## src/rtl/controle_irrigacao.sv

```systemverilog
// rtl/controle_irrigacao.sv - irrigation sequencing controller with BCD mm:ss countdown
//
// Optional feature macro: VALIDA_BCD_EN (rejects non-BCD presets at load time).
//
// Ports:
//   clk, reset                  clock, synchronous active-high reset
//   iniciar, parar, pausa       start request, abort, hold (levels)
//   aspersao, gotejamento       mode select, exactly one high to start
//   niveis[2:0]                 soil moisture level
//   *preset[3:0]                BCD preset digits mm:ss
//   dez_minuto..unid_segundo    remaining time, BCD
//   valvula_aspersao, valvula_gotejamento, bomba   actuator enables
//   ocupado                     state is not OCIOSO
//   fim, erro                   completion / refused-start pulses
//   estado[2:0]                 current state code
module controle_irrigacao #(
  parameter int         CLK_HZ         = 50_000_000,
  parameter logic [2:0] NIVEL_SATURADO = 3'b111
) (
  input  logic       clk,
  input  logic       reset,
  input  logic       iniciar,
  input  logic       parar,
  input  logic       pausa,
  input  logic       aspersao,
  input  logic       gotejamento,
  input  logic [2:0] niveis,
  input  logic [3:0] dez_minutopreset,
  input  logic [3:0] unid_minutopreset,
  input  logic [3:0] dez_segundopreset,
  input  logic [3:0] unid_segundopreset,
  output logic [3:0] dez_minuto,
  output logic [3:0] unid_minuto,
  output logic [3:0] dez_segundo,
  output logic [3:0] unid_segundo,
  output logic       valvula_aspersao,
  output logic       valvula_gotejamento,
  output logic       bomba,
  output logic       ocupado,
  output logic       fim,
  output logic       erro,
  output logic [2:0] estado
);

  localparam int PW = (CLK_HZ > 1) ? $clog2(CLK_HZ) : 1;
  localparam logic [PW-1:0] PRESC_MAX = PW'(CLK_HZ - 1);

  typedef enum logic [2:0] {
    OCIOSO    = 3'd0,
    CARREGA   = 3'd1,
    IRRIGANDO = 3'd2,
    PAUSA     = 3'd3,
    CONCLUIDO = 3'd4
  } estado_t;

  estado_t       state_q, state_d;
  logic          modo_q, modo_d;   // 1 = aspersao, 0 = gotejamento
  logic [PW-1:0] presc_q, presc_d;
  logic [3:0]    dm_q, dm_d, um_q, um_d, ds_q, ds_d, us_q, us_d;
  logic          val_asp_q, val_asp_d, val_got_q, val_got_d;
  logic          bomba_q, bomba_d, fim_q, fim_d, erro_q, erro_d;

  logic       saturado, tick, dec_zero, preset_zero, bcd_invalido;
  logic [3:0] dm_n, um_n, ds_n, us_n;

  assign saturado    = (niveis >= NIVEL_SATURADO);
  assign tick        = (presc_q == PRESC_MAX);
  assign preset_zero = ({dez_minutopreset, unid_minutopreset,
                         dez_segundopreset, unid_segundopreset} == 16'h0000);

`ifdef VALIDA_BCD_EN
  assign bcd_invalido = (dez_minutopreset > 4'd9) || (unid_minutopreset > 4'd9) ||
                        (dez_segundopreset > 4'd5) || (unid_segundopreset > 4'd9);
`else
  assign bcd_invalido = 1'b0;
`endif

  // One-second BCD decrement; a zero digit reloads its maximum and borrows upward.
  // Non-BCD digits (only loadable without validation) simply count down.
  always_comb begin
    dm_n = dm_q;
    um_n = um_q;
    ds_n = ds_q;
    us_n = us_q;
    if (us_q != 4'd0) begin
      us_n = us_q - 4'd1;
    end else begin
      us_n = 4'd9;
      if (ds_q != 4'd0) begin
        ds_n = ds_q - 4'd1;
      end else begin
        ds_n = 4'd5;
        if (um_q != 4'd0) begin
          um_n = um_q - 4'd1;
        end else begin
          um_n = 4'd9;
          dm_n = dm_q - 4'd1;
        end
      end
    end
    dec_zero = ({dm_n, um_n, ds_n, us_n} == 16'h0000);
  end

  always_comb begin
    state_d = state_q;
    modo_d  = modo_q;
    presc_d = presc_q;
    dm_d    = dm_q;
    um_d    = um_q;
    ds_d    = ds_q;
    us_d    = us_q;
    erro_d  = 1'b0;

    case (state_q)
      OCIOSO: begin
        if (iniciar) begin
          if ((aspersao ^ gotejamento) && !saturado) begin
            modo_d  = aspersao;
            state_d = CARREGA;
          end else begin
            erro_d = 1'b1;
          end
        end
      end

      CARREGA: begin
        if (parar) begin
          state_d = OCIOSO;
        end else if (bcd_invalido) begin
          erro_d  = 1'b1;
          state_d = OCIOSO;
        end else begin
          dm_d    = dez_minutopreset;
          um_d    = unid_minutopreset;
          ds_d    = dez_segundopreset;
          us_d    = unid_segundopreset;
          presc_d = '0;
          state_d = preset_zero ? CONCLUIDO : IRRIGANDO;
        end
      end

      IRRIGANDO: begin
        if (parar) begin
          state_d = OCIOSO;
        end else if (saturado) begin
          state_d = CONCLUIDO;
        end else begin
          // The cycle in which pausa is first seen still counts as irrigation,
          // so the prescaler advances before the hold takes effect.
          if (tick) begin
            presc_d = '0;
            dm_d    = dm_n;
            um_d    = um_n;
            ds_d    = ds_n;
            us_d    = us_n;
          end else begin
            presc_d = presc_q + 1'b1;
          end
          if (tick && dec_zero) begin
            state_d = CONCLUIDO;
          end else if (pausa) begin
            state_d = PAUSA;
          end
        end
      end

      PAUSA: begin
        if (parar) begin
          state_d = OCIOSO;
        end else if (saturado) begin
          state_d = CONCLUIDO;
        end else if (!pausa) begin
          state_d = IRRIGANDO;
        end
      end

      CONCLUIDO: state_d = OCIOSO;

      default: state_d = OCIOSO;
    endcase

    // Actuators follow the next state so they switch on the edge that enters/leaves IRRIGANDO.
    bomba_d   = (state_d == IRRIGANDO);
    val_asp_d = (state_d == IRRIGANDO) &&  modo_d;
    val_got_d = (state_d == IRRIGANDO) && !modo_d;
    fim_d     = (state_d == CONCLUIDO);
  end

  always_ff @(posedge clk) begin
    if (reset) begin
      state_q   <= OCIOSO;
      modo_q    <= 1'b0;
      presc_q   <= '0;
      dm_q      <= 4'd0;
      um_q      <= 4'd0;
      ds_q      <= 4'd0;
      us_q      <= 4'd0;
      val_asp_q <= 1'b0;
      val_got_q <= 1'b0;
      bomba_q   <= 1'b0;
      fim_q     <= 1'b0;
      erro_q    <= 1'b0;
    end else begin
      state_q   <= state_d;
      modo_q    <= modo_d;
      presc_q   <= presc_d;
      dm_q      <= dm_d;
      um_q      <= um_d;
      ds_q      <= ds_d;
      us_q      <= us_d;
      val_asp_q <= val_asp_d;
      val_got_q <= val_got_d;
      bomba_q   <= bomba_d;
      fim_q     <= fim_d;
      erro_q    <= erro_d;
    end
  end

  assign dez_minuto          = dm_q;
  assign unid_minuto         = um_q;
  assign dez_segundo         = ds_q;
  assign unid_segundo        = us_q;
  assign valvula_aspersao    = val_asp_q;
  assign valvula_gotejamento = val_got_q;
  assign bomba               = bomba_q;
  assign fim                 = fim_q;
  assign erro                = erro_q;
  assign estado              = state_q;
  assign ocupado             = (state_q != OCIOSO);

endmodule

```

## config.mk

```make
export PLATFORM = asap7
export DESIGN_NAME = controle_irrigacao
export DESIGN_NICKNAME = d
export VERILOG_FILES = /design/src/rtl/controle_irrigacao.sv
export SDC_FILE = /design/constraint.sdc
export NUM_CORES = 1
export LEC_CHECK = 0
export BUFFER_PORTS_ARGS = -buffer_cell BUFx2_ASAP7_75t_R
export CORE_ASPECT_RATIO = 0.75
export CORE_MARGIN = 1
export CORE_UTILIZATION = 30
export CORNER = WC
export DETAILED_ROUTE_END_ITERATION = 10
export HOLD_SLACK_MARGIN = 2.0
export PLACE_DENSITY = 0.53
export SLEW_MARGIN = 20
export SYNTH_ARGS = -nofsm -noshare
export SYNTH_HDL_FRONTEND = slang
export SYNTH_SLANG_ARGS = --single-unit
```

## constraint.sdc

```tcl
# times in ps, capacitances in fF
create_clock -name clk -period 755 [get_ports clk]
set_input_delay 151 -clock clk [delete_from_list [all_inputs] [get_ports clk]]
set_output_delay 151 -clock clk [all_outputs]
set_load 1 [all_outputs]
```

==> flow_metrics.py, run 1 <==
metrics = {
    "setup_path": {
        "r2r_cells": 7,
        "crit_path_start_kind": "flip-flop",
        "r2r_slack_ps": 153,
        "r2r-start": "estado[1]",
        "r2r-end": "unid_segundo[0]",
        "crit_required_ps": 820,
        "path_max_fanout": 17,
        "setup.worst_path.class": "reg2reg",
        "cp-end-kind": "flip-flop",
        "cp.arrival_ps": 667,
    },
    "sta": {
        "hold_viol": 0,
        "post-route-period-util_pct": 79.7,
        "worstMarginPinSlew_ps": 182,
        "setup_viol": 0,
        "timing.slew.headroom_pct": 43.1,
        "fin_worst_skew_ps": 7.63,
        "period_needed_ps": 602,
        "fin_ws_ps": 153,
        "maxSlewViolCount": 0,
        "finalSetupTns_ps": 0,
        "rsz0062_at_grt": "false",
        "holdWs_ps": 91.2,
        "clock.fmax_mhz": 1660,
    },
    "pwr": {
        "internal_power_w": 0.0000952,
        "swShare_pct": 26.1,
        "powerDensity_nw_per_um2": 2620,
        "power.switching_w": 0.0000339,
        "peakVddDrop_uv": 819,
        "p_leak_nw": 654,
        "clkPwrFrac_pct": 34.1,
        "pwr-share-comb_pct": 16.4,
        "share_seq_of_total_power_pct": 49.5,
    },
    "route": {
        "dr.first_iter.drc_count": 105,
        "ant_nets": 0,
        "post_drt_wl_per_cell_microns": 2.21,
        "drc_errors": 0,
        "totalWireLength_microns": 1050,
        "vias_per_cell": 7.24,
        "vias": 3444,
        "first_pass_iters": 4,
    },
    "placed_design": {
        "place_area_sq_um": 48.4,
        "dp_cells": 468,
        "dpl.hpwl_microns": 808,
        "io_buffers": 50,
        "routabilityCongestion": 0.578,
        "place_ws_ps": 130,
    },
    "finish": {
        "nNetsFinal": 425,
        "fin_area_sq_um": 49.6,
        "final_common_cell": "BUFx2",
        "nFillCells": 679,
        "area_growth_pct": 10.9,
        "final_cells": 476,
        "n_antenna_cell": 0,
        "layout-drive-gt1-share_pct": 34.0,
        "most-common-layout-cells": "BUFx2, DFFHQNx1, INVx1",
    },
    "cts": {
        "cts_repair_resize_count": 0,
        "cts_hold_buf": 0,
        "cts_tree": "done",
        "cts.sinks": 50,
        "cts_setup_buffers": 0,
        "cts_buffers": 5,
        "cts_buffer_depth": 2,
        "clockRootBuffer": "BUFx4",
        "cts_max_level": 2,
        "clk_latency_ps": 88,
        "clk_pin_slew_ps": 48,
    },
    "yosys": {
        "synth_area_leader_cell": "DFFHQNx1",
        "ys.warnings.count": 1,
        "yosys_most_used_dff": "DFFHQNx1",
        "synth_cell_types": 35,
        "yosysSeqAreaShare_pct": 32.6,
        "postSynthCellCount": 368,
        "synth_area_leaders": "DFFHQNx1, AO21x1, NAND2x1",
        "synth_nets": 394,
        "yosysTopAreaCellShare_pct": 32.6,
        "synth_area_per_cell_sq_um": 0.121,
        "synth_seq_cells": 50,
        "syn_area_sq_um": 44.7,
        "synth_async_sr_flop_share_pct": 0,
    },
    "hold_path": {
        "worst_hold_path_type": "reg2reg",
        "hold_path_end": "presc_q[18]",
        "hold-path-cell-count": 1,
        "min-delay-start": "presc_q[18]",
    },
    "floorplan": {
        "fp-row-count": 38,
        "die_y_microns": 12.6,
        "die_w_microns": 16.1,
        "start_util_pct": 31.0,
        "core-area_sq_um": 144,
        "design.die.area_sq_um": 202,
        "io_pins": 51,
    },
    "global_routing": {
        "track_usage_pct": 6.17,
        "grt-ovfl-total": 0,
        "grt_pass1_vias": 3226,
        "grt_max_degree": 21,
        "grt_pass1_wl_microns": 1620,
    },
    "outcome": {
        "status": "finished, final reports clean",
    },
    "job": {
        "cap_violations": 0,
    },
}
[per-stage QoR]
stage	total power, W	utilization [%]
after floorplan	0.0000832	-
after global placement	0.0000881	33.6
after detailed placement	0.0000881	33.6
after CTS	0.000130	34.4
after global routing	0.000133	34.4
final	0.000130	34.4
[critical path, cell delays in order, from the launching register on]
cell,delay [ps]
DFFHQNx1,131
INVx1,40
OR4x1,114
AND2x2,80
OAI21x1,48
BUFx2,85
AO21x1,40
OA211x2,38
[synth_stat cells (all sizes together) (12+ instances only)]
master / n
AND2: 27
AOI21: 14
OR4: 21
NAND2: 27
AO21: 28
DFFHQN: 50
OR3: 19
OR5: 12
AND3: 22
BUF: 27
INV: 34
OA211: 12
[metal layers]
layer	vias up	global-route usage, %	routed length [microns]
M1	1361	-	-
M2	1855	16.6	506
M3	193	9.61	404
M4	35	2.40	110
M5	0	1.84	31
M6	0	0	0
M7	-	0	0
[cell families after synthesis]
family          synth area share, %
xor+xnor                       4.31
buf+inv                        8.32
flops                          32.6
compound gates                 20.6
simple gates                   34.1
[cell type report]
class                           count  area (sq um)  area share (%)
Clock buffer                        7          1.06            2.15
Clock inverter                      1         0.117           0.235
Inverter                           34          1.49            3.00
Multi-Input combinational cell    257          26.4            53.2
Sequential cell                    50          14.6            29.4
Tap cell                           76          2.22            4.47
Timing Repair Buffer               51          3.72            7.50
[power groups by stage]
stage | Clock, W | Sequential (W) | Combinational [W]
final | 0.0000442 | 0.0000642 | 0.0000213
after global routing | 0.0000465 | 0.0000642 | 0.0000222
after CTS | 0.0000450 | 0.0000641 | 0.0000213
after detailed placement | 0 | 0.0000669 | 0.0000212
after global placement | 0 | 0.0000669 | 0.0000213
after floorplan | 0 | 0.0000664 | 0.0000167
[worst max path at each step]
stage,start,to,cells after the start
6_report,estado[1],unid_segundo[0],7
5_1_grt,estado[1],unid_segundo[0],7
4_1_cts,estado[1],unid_segundo[2],7
3_5_place_dp,parar,unid_segundo[2],7
3_3_place_gp,parar,unid_segundo[2],7
2_1_floorplan,presc_q[22],dez_segundo[2],7
[flip-flops by register name, summed over array words and instances (netlist names)]
register,count
unid_segundo,4
valvula_aspersao,1
presc_q,26
bomba,1
modo_q,1
valvula_gotejamento,1
dez_minuto,4
dez_segundo,4
estado,3
unid_minuto,4
erro,1
Note: power is estimated with default switching activity, not from simulation.
==> run 2: changes to the inputs <==
--- a/config.mk
+++ b/config.mk
@@ -5,6 +5,7 @@
 export SDC_FILE = /design/constraint.sdc
 export NUM_CORES = 1
 export LEC_CHECK = 0
+export ABC_AREA = 1
 export BUFFER_PORTS_ARGS = -buffer_cell BUFx2_ASAP7_75t_R
 export CORE_ASPECT_RATIO = 0.75
 export CORE_MARGIN = 1
==> constraint.sdc (replaced) <==
# times in ps, capacitances in fF
create_clock -name clk -period 610 [get_ports clk]
set_input_delay 122 -clock clk [delete_from_list [all_inputs] [get_ports clk]]
set_output_delay 122 -clock clk [all_outputs]
set_load 1 [all_outputs]
==> run 2 against run 1 <==
Net effect: global-route usage decreased by 0.23 points; routed wire length shrank 0.66%; clock-buffer cell count did not move; worst setup slack got worse by 79 ps; combinational power up 71%; cell count increased by 15%; non-clock buffer count increased by 5; synthesized area increased by 8.5%; via count up 4.3%; largest cell class unchanged; highest routed layer unchanged.
==> flow_metrics.py, run 2 <==
metrics = {
    "outcome": {
        "status": "finished, final reports clean",
    },
    "floorplan": {
        "start_util_pct": 30.7,
        "die_y_microns": 13.0,
        "design.die.area_sq_um": 217,
        "core-area_sq_um": 158,
        "fp-row-count": 40,
        "io_pins": 51,
        "die_w_microns": 16.7,
    },
    "yosys": {
        "yosysMostFrequentCell": "INVx1",
        "synth_area_leader_cell": "DFFHQNx1",
        "yosysTopAreaCellShare_pct": 30.1,
        "synth_area_per_cell_sq_um": 0.116,
        "synth_area_leaders": "DFFHQNx1, NAND2x1, OA21x2",
        "yosysSeqAreaShare_pct": 30.1,
        "synth_cell_types": 35,
        "yosys_most_used_dff": "DFFHQNx1",
        "synth_common_cells": "INVx1, DFFHQNx1, NAND2x1",
        "ys.warnings.count": 1,
        "synth_seq_cells": 50,
        "synth_nets": 444,
        "synth_async_sr_flop_share_pct": 0,
        "postSynthCellCount": 418,
        "syn_area_sq_um": 48.4,
    },
    "cts": {
        "cts_tree": "done",
        "cts_max_level": 2,
        "cts_buffer_depth": 2,
        "cts.sinks": 50,
        "cts_hold_buf": 0,
        "clockRootBuffer": "BUFx4",
        "cts_setup_buffers": 0,
        "clk_pin_slew_ps": 40,
        "clk_latency_ps": 85,
        "cts_repair_resize_count": 0,
        "cts_buffers": 5,
    },
    "setup_path": {
        "crit_path_start_kind": "flip-flop",
        "crit_required_ps": 695,
        "r2r_cells": 7,
        "cp.arrival_ps": 621,
        "r2r_slack_ps": 74,
        "cp-endpoint": "dez_segundo[3]",
        "cp-end-kind": "flip-flop",
        "setup.worst_path.class": "reg2reg",
        "r2r-end": "dez_segundo[3]",
        "timing.critical_path.from": "estado[1]",
        "path_max_fanout": 15,
        "r2r-start": "estado[1]",
    },
    "finish": {
        "most-common-layout-cells": "INVx1, BUFx2, DFFHQNx1",
        "largest_register_ffs": 26,
        "top_register": "presc_q",
        "area_growth_pct": 12.6,
        "final_common_cell": "INVx1",
        "fin_area_sq_um": 54.6,
        "n_antenna_cell": 0,
        "nNetsFinal": 494,
        "layout-drive-gt1-share_pct": 33.1,
    },
    "sta": {
        "timing.slew.headroom_pct": 41.2,
        "hold_viol": 0,
        "post-route-period-util_pct": 87.9,
        "setup_viol": 0,
        "maxSlewViolCount": 0,
        "finalSetupTns_ps": 0,
        "period_needed_ps": 536,
        "rsz0062_at_grt": "false",
        "worstMarginPinSlew_ps": 188,
        "fin_worst_skew_ps": 5.94,
        "clock.fmax_mhz": 1870,
    },
    "route": {
        "drc_errors": 0,
        "first_pass_iters": 2,
        "dr.first_iter.drc_count": 69,
        "totalWireLength_microns": 1050,
        "vias_per_cell": 6.56,
        "post_drt_wl_per_cell_microns": 1.91,
        "vias": 3593,
        "ant_nets": 0,
    },
    "pwr": {
        "share_seq_of_total_power_pct": 51.9,
        "p_leak_nw": 674,
        "peakVddDrop_uv": 930,
        "clkPwrFrac_pct": 24.5,
        "pwr-share-comb_pct": 23.7,
        "swShare_pct": 29.4,
        "power.switching_w": 0.0000454,
        "powerDensity_nw_per_um2": 2830,
        "internal_power_w": 0.000108,
    },
    "job": {
        "cap_violations": 0,
    },
    "global_routing": {
        "grt_pass1_vias": 3353,
        "track_usage_pct": 5.93,
        "grt-ovfl-total": 0,
        "grt_max_degree": 19,
        "grt_pass1_wl_microns": 1660,
    },
    "placed_design": {
        "io_buffers": 50,
        "routabilityCongestion": 0.538,
        "place_area_sq_um": 53.9,
        "dpl.hpwl_microns": 827,
    },
    "hold_path": {
        "worst_hold_path_type": "in2reg",
        "hold-path-cell-count": 3,
    },
}
run 2: logic make-up (layout without fill, tap and decap cells):
logic type	count (synthesis)	count (layout)	share of synthesized area, %
xor+xnor	5	5	1.66
buf+inv	82	132	8.40
simple gates	185	185	38.6
compound gates	96	96	21.2
flops	50	50	30.1
run 2: power groups by stage:
stage | Combinational, W | Sequential (W) | Clock [W]
floorplan | 0.0000294 | 0.0000832 | 0
global placement | 0.0000366 | 0.0000833 | 0
detailed placement | 0.0000366 | 0.0000833 | 0
CTS | 0.0000367 | 0.0000800 | 0.0000386
global route | 0.0000387 | 0.0000801 | 0.0000412
finish | 0.0000365 | 0.0000800 | 0.0000377
run 2: metrics by stage:
| stage | hold WS, ps | power, W | worst slack (ps) | utilization, % | std cells |
|---|---|---|---|---|---|
| finish | 74.5 | 0.000154 | 74.1 | 34.5 | 548 |
| detailed placement | 85.8 | 0.000120 | 55.1 | 34.1 | 541 |
| global placement | 84.8 | 0.000120 | 64.0 | 34.1 | 541 |
| CTS | 71.8 | 0.000155 | 75.7 | 34.5 | 548 |
| floorplan | 82.2 | 0.000113 | 113 | - | 418 |
| global route | 69.9 | 0.000160 | 48.6 | 34.5 | 548 |
run 2: how the worst min path moves through the flow:
stage	startpoint	to	slack, ps
detailed placement	presc_q[16]	presc_q[16]	86
floorplan	presc_q[16]	presc_q[16]	82
finish	unid_minutopreset[2]	unid_minuto[2]	75
global placement	presc_q[16]	presc_q[16]	85
CTS	unid_minutopreset[2]	unid_minuto[2]	72
global route	unid_minutopreset[2]	unid_minuto[2]	70
run 2: area by class of cell:
type / count / area (sq um)
tap: 80 / 2.33
timing repair buffer: 56 / 4.08
multi-input combinational: 286 / 29.8
inverter: 69 / 3.11
sequential: 50 / 14.6
fill: 783 / 103
clock buffer: 7 / 0.656
run 2: critical path, cell delays in order (launching register included):
cell	delay [ps]
DFFHQNx1	113
INVx1	51
AND3x1	63
BUFx2	73
INVx1	99
AND2x2	62
AO21x1	34
OA21x2	36
run 2: layer usage:
metal	up-vias	routed length (microns)	track usage, %
M1	1461	-	-
M2	1937	527	16.4
M5	0	23	0.871
M3	160	418	9.73
M7	-	0	0
M6	0	0	0
M4	35	77	2.03
==> run 3: changes to the inputs <==
--- a/config.mk
+++ b/config.mk
@@ -9,11 +9,12 @@
 export BUFFER_PORTS_ARGS = -buffer_cell BUFx2_ASAP7_75t_R
 export CORE_ASPECT_RATIO = 0.75
 export CORE_MARGIN = 1
-export CORE_UTILIZATION = 30
+export CORE_UTILIZATION = 52
 export CORNER = WC
+export CTS_BUF_LIST = BUFx16f_ASAP7_75t_R
 export DETAILED_ROUTE_END_ITERATION = 10
 export HOLD_SLACK_MARGIN = 2.0
-export PLACE_DENSITY = 0.53
+export PLACE_DENSITY = 0.79
 export SLEW_MARGIN = 20
 export SYNTH_ARGS = -nofsm -noshare
 export SYNTH_HDL_FRONTEND = slang
==> run 3 against run 2 <==
Net effect: sequential power rose by 2%; highest routed layer unchanged; die area fell by 37%; critical path type unchanged; utilization rose by 27 points; via count rose by 1.4%; critical endpoint is now dez_minuto[1]; first-iteration DRC count fell by 8.7%; clock power rose by 95%; global-route usage rose by 2.7 points.
==> flow_metrics.py, run 3 (synthesized netlist as in run 2, its figures left out) <==
metrics = {
    "outcome": {
        "status": "finished, final reports clean",
    },
    "cts": {
        "cts_hold_buf": 0,
        "cts_tree": "done",
        "cts_buffer_depth": 2,
        "cts_setup_buffers": 0,
        "cts_repair_resize_count": 0,
        "cts_max_level": 2,
        "clockRootBuffer": "BUFx16f",
        "cts_buffers": 5,
        "clk_latency_ps": 57,
        "cts.sinks": 50,
        "clk_pin_slew_ps": 18,
    },
    "sta": {
        "holdWs_ps": 89.3,
        "rsz0062_at_grt": "false",
        "worstMarginPinSlew_ps": 189,
        "period_needed_ps": 544,
        "clock.fmax_mhz": 1840,
        "fin_worst_skew_ps": 4.26,
        "finalSetupTns_ps": 0,
        "timing.slew.headroom_pct": 40.8,
        "setup_viol": 0,
        "post-route-period-util_pct": 89.2,
        "maxSlewViolCount": 0,
        "hold_viol": 0,
    },
    "route": {
        "vias": 3643,
        "first_pass_iters": 4,
        "ant_nets": 0,
        "post_drt_wl_per_cell_microns": 1.82,
        "totalWireLength_microns": 961,
        "drc_errors": 0,
        "vias_per_cell": 6.91,
        "dr.first_iter.drc_count": 63,
    },
    "placed_design": {
        "place_area_sq_um": 53.2,
        "io_buffers": 50,
        "dpl.hpwl_microns": 776,
        "routabilityCongestion": 0.561,
    },
    "setup_path": {
        "cp.arrival_ps": 594,
        "cp-end-kind": "flip-flop",
        "crit_required_ps": 660,
        "path_max_fanout": 11,
        "setup.worst_path.class": "reg2reg",
        "crit_path_start_kind": "flip-flop",
    },
    "finish": {
        "nNetsFinal": 492,
        "area_growth_pct": 13.4,
        "most-common-layout-cells": "INVx1, BUFx2, DFFHQNx1",
        "fin_area_sq_um": 55.0,
        "n_antenna_cell": 0,
        "top_register": "presc_q",
        "final_common_cell": "INVx1",
        "layout-drive-gt1-share_pct": 33.0,
        "nFillCells": 481,
        "largest_register_ffs": 26,
    },
    "pwr": {
        "p_leak_nw": 699,
        "peakVddDrop_uv": 1950,
        "powerDensity_nw_per_um2": 3480,
    },
    "global_routing": {
        "grt_pass1_vias": 3382,
        "grt_pass1_wl_microns": 1580,
        "grt_max_degree": 16,
        "track_usage_pct": 8.64,
        "grt-ovfl-total": 0,
    },
    "floorplan": {
        "fp-row-count": 30,
        "die_w_microns": 13.1,
        "design.die.area_sq_um": 136,
        "io_pins": 51,
        "start_util_pct": 54.0,
        "die_y_microns": 10.4,
        "core-area_sq_um": 89.7,
    },
    "hold_path": {
        "worst_hold_path_type": "reg2reg",
    },
    "job": {
        "cap_violations": 0,
    },
}
-- run 3: path summary, 6_finish.rpt --
kind	cells past startpoint	endpoint	from	slack, ps
worst min register to register	1	presc_q[16]	presc_q[16]	89
worst min-delay path	1	presc_q[16]	presc_q[16]	89
worst max-delay path	11	dez_minuto[1]	estado[1]	66
worst max register to register	11	dez_minuto[1]	estado[1]	66
-- run 3: power breakdown --
part           internal [W]  total [W]  switching, W
Clock             0.0000452  0.0000737     0.0000284
Combinational     0.0000157  0.0000365     0.0000203
Sequential        0.0000795  0.0000813    0.00000170
-- run 3: layout make-up --
cell class	count	area, sq um	area share (%)
multi-input cells	286	29.8	54.2
flip-flops and latches	50	14.6	26.5
repair buffers	54	3.94	7.16
inverters	69	3.11	5.65
well taps	60	1.75	3.18
clock buffers	5	1.60	2.92
clock inverters	3	0.175	0.318
-- run 3: layer usage --
| metal | part of all wire (%) | routed length, microns | up-vias | track usage, % |
|---|---|---|---|---|
| M1 | - | - | 1458 | - |
| M6 | 0 | 0 | 0 | 0 |
| M4 | 11 | 106 | 33 | 2.29 |
| M5 | 2.2 | 21 | 0 | 1.42 |
| M3 | 44 | 421 | 229 | 15.8 |
| M7 | 0 | 0 | - | 0 |
| M2 | 43 | 412 | 1923 | 22.5 |
-- run 3: critical path: stages (launching register included) --
cell and delay [ps]:
DFFHQNx1 106, NOR2x1 42, AND2x4 43, NAND2x2 35, INVx3 22, NOR2x2 30, INVx2 30, NAND2x1 28
BUFx2 58, INVx1 63, OA21x2 49, OA21x2 26
-- run 3: metrics by stage --
stage | util [%] | std cells | power [W] | worst slack [ps]
2_1_floorplan | - | 418 | 0.000113 | 113
3_3_place_gp | 59.3 | 519 | 0.000119 | 46.9
3_5_place_dp | 59.3 | 519 | 0.000120 | 41.7
4_1_cts | 61.3 | 527 | 0.000192 | 72.3
5_1_grt | 61.3 | 527 | 0.000196 | 45.5
6_report | 61.3 | 527 | 0.000191 | 65.9
